<file path="config.mk">
export PLATFORM = ihp-sg13g2
export DESIGN_NAME = sram_word_loader
export DESIGN_NICKNAME = d
export VERILOG_FILES = /design/src/rtl/sram_word_loader.sv
export SDC_FILE = /design/constraint.sdc
export NUM_CORES = 1
export LEC_CHECK = 0
export ABC_CLOCK_PERIOD_IN_PS = 1100
export BUFFER_PORTS_ARGS = -buffer_cell sg13g2_buf_2
export CAP_MARGIN = 20
export CORE_ASPECT_RATIO = 1.75
export CORE_MARGIN = 20
export CORE_UTILIZATION = 53
export DETAILED_ROUTE_END_ITERATION = 10
export PLACE_DENSITY = 0.88
export RECOVER_POWER = 25
export SLEW_MARGIN = 40
export SYNTH_ARGS = -nofsm -noshare
export SYNTH_HDL_FRONTEND = slang
export SYNTH_SLANG_ARGS = --single-unit
</file>
<file path="constraint.sdc">
create_clock -name clk -period 1.1 [get_ports clk]
set_input_delay 0.11 -clock clk [delete_from_list [all_inputs] [get_ports clk]]
set_output_delay 0.11 -clock clk [all_outputs]
set_load 0.005 [all_outputs]
</file>
<file path="src/rtl/sram_word_loader.sv">
// Write-side SRAM initiator: packs a byte stream little-endian into 32-bit words
// and writes them to consecutive addresses over the req/ack interface.
module sram_word_loader #(
    parameter int unsigned depth     = 196,
    parameter int unsigned addr_bit  = 12,
    parameter int unsigned base_addr = 0
) (
    input  logic                clk,
    input  logic                rst_b,
    input  logic                start,
    input  logic                byte_valid,
    input  logic [7:0]          byte_data,
    output logic                byte_ready,
    output logic                req,
    output logic                r0w1,
    output logic [addr_bit-1:0] addr,
    output logic [31:0]         wdata,
    input  logic                ack,
    output logic                busy,
    output logic                done,
    output logic [addr_bit-1:0] word_count
);

    typedef enum logic [1:0] {IDLE, FILL, WRITE, DONE} state_t;

    localparam logic [addr_bit-1:0] BASE = addr_bit'(base_addr);
    localparam logic [addr_bit-1:0] LAST = addr_bit'(depth - 1);

    state_t              state_q, state_d;
    logic [addr_bit-1:0] addr_q, addr_d;
    logic [addr_bit-1:0] wc_q, wc_d;
    logic [31:0]         wdata_q, wdata_d;
    logic [1:0]          lane_q, lane_d;
    logic                req_q, req_d;

    always_ff @(posedge clk or negedge rst_b) begin
        if (!rst_b) begin
            state_q <= IDLE;
            addr_q  <= '0;
            wc_q    <= '0;
            wdata_q <= '0;
            lane_q  <= '0;
            req_q   <= 1'b0;
        end else begin
            state_q <= state_d;
            addr_q  <= addr_d;
            wc_q    <= wc_d;
            wdata_q <= wdata_d;
            lane_q  <= lane_d;
            req_q   <= req_d;
        end
    end

    always_comb begin
        state_d = state_q;
        addr_d  = addr_q;
        wc_d    = wc_q;
        wdata_d = wdata_q;
        lane_d  = lane_q;
        req_d   = req_q;
        case (state_q)
            IDLE, DONE: begin
                if (start) begin
                    addr_d  = BASE;
                    lane_d  = '0;
                    wc_d    = '0;
                    state_d = FILL;
                end
            end
            FILL: begin
                if (byte_valid) begin
                    wdata_d[{lane_q, 3'b000} +: 8] = byte_data;
                    if (lane_q == 2'd3) begin
                        lane_d  = '0;
                        req_d   = 1'b1;
                        state_d = WRITE;
                    end else begin
                        lane_d = lane_q + 2'd1;
                    end
                end
            end
            WRITE: begin
                // req/addr/wdata stay frozen until the SRAM acknowledges
                if (ack) begin
                    req_d = 1'b0;
                    wc_d  = wc_q + 1'b1;
                    if (wc_q == LAST) begin
                        state_d = DONE;
                    end else begin
                        addr_d  = addr_q + 1'b1;
                        state_d = FILL;
                    end
                end
            end
            default: state_d = IDLE;
        endcase
    end

    assign byte_ready = (state_q == FILL);
    assign busy       = (state_q == FILL) || (state_q == WRITE);
    assign done       = (state_q == DONE);
    assign req        = req_q;
    assign r0w1       = req_q;
    assign addr       = addr_q;
    assign wdata      = wdata_q;
    assign word_count = wc_q;

endmodule

</file>
==> qor.txt, run 1 <==
Critical-path cell list - nor4_2 > buf_2 > and4_2 > nor4_1 > mux2_1
Post-layout minimum cycle time - 1.095 ns
Crit-path slowest cell - and4_2
Full die area - 0.01999 mm2
Register bit total from synthesis - 61
Clock Latency Late Sink - 0.33 ns
Failing checks - max-fanout violations
Status - finished with violations
Num rows - 34
CP max stage delay - 0.28 ns
Worst Skew - 0.006480 ns
Clk root buf - buf_4
VDD IR max - 11040 uV
Slew Limit Fails - 0
Clock Path Buffers - 2
Max-cap viol count - 0
Cell count after placement - 371
Gpl congestion - 0.5420
Switch Pwr - 1.760 mW
Crit share post-route - 99.54%
Register area share after synthesis - 56.08%
Clk sink count - 61
TritonRoute pass-1 iters - 4
Setup slack after layout - 0.005104 ns
Synth cell types - 29
Critical path fanouts, max - 8
Worst Path Required - 1.31 ns
Setup WS pre-CTS - -0.04143 ns
Max_slew headroom - 90.51%
Die Y - 172.6 um
Layout Cells excl Fill - 403
1st-iter DRT viols - 114
Slew @ Worst Pin - 0.2380 ns
TritonCTS clock tree - built
Total gr overflow - 0
Final wirelength - 11260 um
Mean Syn Cell Area - 20.82 um2
Startpoint Class - register
Synth-to-layout area growth - 31.70%
Num tapcells - 0
Die Wd - 115.8 um
Drt drc - 0
Final core occ - 72.46%
Sequential Power Share - 54.2%
Total CTS buffers - 17
Critical path arrival - 1.31 ns
Setup crit end kind - register
Inserted Diodes - 0
Largest net degree at the start of global routing - 17
First-pass GRT wire length - 17140 um
Share of layout cells above drive strength 1 - 31.76%
Yosys Warn Count - 1
Uppermost layer routed - Metal4
Routed via count - 2423
Hold WS - 0.04664 ns
Nets - 415
Initial antenna violation count - 0
Share of the synthesized area in the top cell type - 56.08%
Vias in the first global route - 2416
DR WL Metal3 - 4154 um
Clock share of power - 21.6%
Post-Syn Instances - 256
Sw Share - 22.21%
Core Box Area - 0.009685 mm2
WL Metal4 - 229 um
Worst hold-check path type - in2reg
RSZ-0062 raised after global routing - true
PortBufs - 73
Pwr dens - 1129 mW/mm2
# setup viols final - 0
Max frequency - 0.9133 GHz
Syn Std Cell Area - 0.005329 mm2
Routed Antenna Nets - 0
Initial Utilization - 55.02%
Crit Path Category - reg2reg
Hpwl dp - 8367 um
Syn Nets - 269
Worst-path clk slew - 0.03 ns
Vias per cell - 6.012
IO Pins - 74
Final hold vios - 0
GRT Overall Usage - 8.092%
Part of the power in combinational logic - 24.2%
WL/cell - 27.95 um
Leak pwr - 227.1 nW
Max-fanout violation count - 1
Dominant cells by area after synthesis - dfrbpq_1 (56%), mux2_1 (17%), and2_1 (3.4%)
Internal Power - 6.165 mW
Synth area leader - dfrbpq_1
Metal2 WL - 6881 um
CTS H-tree lvls - 4
Setup_tns - 0 ns
## per-layer routing
layer	global-route usage (%)	vias to the layer above
Metal1	-	1258
Metal4	0.1238	0
Metal5	0	-
Metal3	10.10	43
Metal2	24.41	1122
## final timing paths
| kind | slack [ns] | cells after the start | from | end |
|---|---|---|---|---|
| worst max-delay path | 0.005 | 5 | word_count[10] | addr[9] |
| worst min-delay path | 0.05 | 3 | byte_valid | lane_q[1] |
| worst max register to register | 0.005 | 5 | word_count[10] | addr[9] |
| worst min register to register | 0.32 | 1 | wdata[10] | wdata[10] |
| max in group asynchronous | 0.13 | 4 | rst_b | addr[7] |
| min in group asynchronous | 0.46 | 2 | rst_b | wdata[14] |
## power groups by stage
stage	combinational, mW	sequential [mW]	clock, mW
CTS	1.91	4.29	1.73
floorplan	0.953	4.25	0
global placement	1.82	4.28	0
global route	2.08	4.36	1.83
finish	1.92	4.30	1.71
detailed placement	1.87	4.31	0
## registers in the layout (all words and copies together), names as in the netlist
name / cells
addr: 12
lane_q: 2
r0w1: 1
state_q: 2
wdata: 32
word_count: 12
## placed cells by master (no fill, tap or decap), drive strengths merged
cell / count
nor2b: 2
nand3: 15
a22oi: 2
dfrbpq: 61
and4: 6
dlygate4sd3: 9
inv: 13
nand2: 9
o21ai: 7
nand4: 8
nor3: 3
buf: 147
and3: 4
nor4: 9
nand2b: 3
a21oi: 4
xor2: 3
and2: 20
a21o: 5
nor2: 22
mux2: 51
## cell usage after synthesis (all sizes together)
master and number:
nor4 9, nand2b 3, nand2 9, a21oi 4, and4 6, nand3 15, nand4 8, o21ai 7
nor2 22, mux2 51, dfrbpq 61, inv 10, buf 12, and2 20, nor2b 2, xor2 3
a21o 5, nor3 3, and3 4, a22oi 2
## cell type report
cell class / instances / area [um2]
Clock buffer: 17 / 391.9
Multi-Input combinational cell: 173 / 2226
Inverter: 10 / 59.88
Clock inverter: 3 / 16.33
Fill cell: 397 / 2667
Timing Repair Buffer: 139 / 1328
Sequential cell: 61 / 2996
## per-stage QoR
| step | cell area [um2] | total power [mW] |
|---|---|---|
| floorplan | 5329 | 5.208 |
| global placement | 6340 | 6.094 |
| detailed placement | 6340 | 6.179 |
| CTS | 6886 | 7.930 |
| global route | 7018 | 8.274 |
| finish | 7018 | 7.926 |
## critical path, delay by kind of cell, from the launching register on
family | cells | cell delay [ns]
mux | 1 | 0.15
simple gates | 3 | 0.54
flops | 1 | 0.18
buf+inv | 1 | 0.12
## logic make-up (layout without fill, tap and decap cells)
logic type	after synthesis	count (layout)	share of synthesized area, %
buf+inv	22	169	3.984
simple gates	101	101	18.28
xor+xnor	3	3	0.8172
mux	51	51	17.36
compound gates	18	18	3.472
flops	61	61	56.08
## timing repair
action	4_1_cts	5_1_grt
pin swaps	1	9
setup endpoints to repair	13	35
hold buffers	8	1
endpoints found under the hold margin	31	4
setup buffers	0	3
gates resized for setup	5	17
Power figures use the tool's default switching activity.
==> inputs of run 2 (changes only) <==
--- a/config.mk
+++ b/config.mk
@@ -13,7 +13,7 @@
 export CORE_UTILIZATION = 53
 export DETAILED_ROUTE_END_ITERATION = 10
 export PLACE_DENSITY = 0.88
-export RECOVER_POWER = 25
+export RECOVER_POWER = 50
 export SLEW_MARGIN = 40
 export SYNTH_ARGS = -nofsm -noshare
 export SYNTH_HDL_FRONTEND = slang
==> constraint.sdc (replaced) <==
create_clock -name clk -period 1.1 [get_ports clk]
set_input_delay 0.22 -clock clk [delete_from_list [all_inputs] [get_ports clk]]
set_output_delay 0.22 -clock clk [all_outputs]
set_load 0.005 [all_outputs]
==> qor.txt, run 2 (same netlist as run 1, synthesis figures left out) <==
Inserted Diodes - 0
Commonest non-fill, non-tap cell in the layout - buf_2
Register Area - 0.002992 mm2
Total CTS buffers - 17
Max-cap viol count - 0
Die Y - 172.6 um
Multi-input logic area - 0.002172 mm2
Worst hold-check path type - in2reg
Nets - 409
Final wirelength - 10740 um
R2R depth - 6
Slew Limit Fails - 0
Setup crit end kind - register
Die Wd - 115.8 um
Max_slew headroom - 90.59%
Clk sink count - 61
Failing checks - max-fanout violations
DR WL Metal3 - 4028 um
Total gr overflow - 0
First-pass GRT wire length - 16490 um
Worst Path Required - 1.31 ns
Initial Utilization - 55.02%
R2r startpoint - state_q[0]
Status - finished with violations
Routed Antenna Nets - 0
GRT Overall Usage - 7.612%
Startpoint Class - register
Routed via count - 2324
Crit share post-route - 99.66%
Vias per cell - 5.854
Commonest non-fill, non-tap cells in the layout - buf_2 (81), dfrbpq_1 (59), mux2_1 (50)
End of the worst register-to-register path - addr[11]
Full die area - 0.01999 mm2
Clock Latency Late Sink - 0.32 ns
VDD IR max - 10050 uV
Max-fanout violation count - 1
Num rows - 34
Pwr dens - 1155 mW/mm2
Post-layout minimum cycle time - 1.096 ns
Share of layout cells above drive strength 1 - 30.98%
Slew @ Worst Pin - 0.2359 ns
Worst Skew - 0.002921 ns
Synth-to-layout area growth - 28.19%
Metal2 WL - 6560 um
WL/cell - 27.06 um
# setup viols final - 0
PortBufs - 73
Largest net degree at the start of global routing - 17
Clock Path Buffers - 2
RSZ-0062 raised after global routing - true
Num tapcells - 0
Critical path fanouts, max - 8
Largest register FFs - 32
Fillers - 421
Hold WS - 0.1115 ns
Crit Path Category - reg2reg
TritonRoute pass-1 iters - 4
Min-delay src - byte_data[4]
TritonCTS clock tree - built
Final hold vios - 0
R2R setup slack - 0.004 ns
Critical path arrival - 1.30 ns
Clk root buf - buf_4
Max frequency - 0.9121 GHz
Hpwl dp - 8389 um
Initial antenna violation count - 0
Hold endpoint - wdata[28]
WL Metal4 - 136 um
Vias in the first global route - 2431
Leak pwr - 232.2 nW
Hold Crit Depth - 2
Worst-path clk slew - 0.03 ns
Core Box Area - 0.009685 mm2
IO Pins - 74
1st-iter DRT viols - 134
Gpl congestion - 0.5470
Post-CTS Hold Fix Bufs - 0
Drt drc - 0
CTS H-tree lvls - 4
Setup_tns - 0 ns
## run 2: cell count changes in the layout (fill, tap and decap cells not counted), sizes merged
cell         before  now
dlygate4sd3       9    0
buf             147  150
## run 2: through the flow
stage	setup slack, ns	area, um2	utilization (%)	instances	power (mW)
detailed placement	-0.05035	6359	65.66	374	6.148
global route	-0.04953	6831	70.53	397	8.229
CTS	0.01075	6786	70.06	396	7.904
floorplan	0.04691	5329	-	256	5.208
global placement	-0.01080	6359	65.66	374	6.078
finish	0.003688	6831	70.53	397	7.892
## run 2: repair_timing
| action | in CTS | in global routing |
|---|---|---|
| cloned | 0 | 0 |
| pin swaps | 0 | 3 |
| gates resized for setup | 2 | 17 |
| endpoints found under the setup margin | 17 | 27 |
| setup buffers | 3 | 1 |
## run 2: power by group
| part | total (mW) | switching, mW | internal (mW) |
|---|---|---|---|
| Sequential | 4.28 | 0.297 | 3.98 |
| Clock | 1.72 | 0.618 | 1.10 |
| Combinational | 1.90 | 0.806 | 1.09 |
## run 2: metal layers
layer	global-route usage (%)	up-vias	share of wire (%)
Metal1	-	1244	-
Metal2	22.18	1040	61
Metal3	10.10	38	37
Metal4	0.04950	2	1.3
Metal5	0	-	0.17
## run 2: how the worst max path moves through the flow
| stage | to | slack, ns | cells after the start | start |
|---|---|---|---|---|
| after floorplan | wdata[0] | 0.05 | 5 | state_q[1] |
| after global placement | addr[6] | -0.01 | 6 | start |
| after detailed placement | addr[11] | -0.05 | 6 | start |
| after CTS | done | 0.01 | 3 | state_q[1] |
| after global routing | addr[9] | -0.05 | 6 | state_q[0] |
| final | addr[11] | 0.004 | 6 | state_q[0] |
## run 2: worst max-delay path, cell delays in order, from the launching register on
cell	delay, ns
dfrbpq_2	0.25
nand2b_2	0.13
buf_2	0.08
nand3_1	0.15
buf_2	0.16
and2_1	0.09
mux2_1	0.11
## run 2: cell type report
type                       count  share of cell area [%]
multi-input combinational    173                   31.79
clock inverter                 3                  0.2390
timing repair buffer         133                   17.56
inverter                      10                  0.8765
sequential                    61                   43.80
clock buffer                  17                   5.737
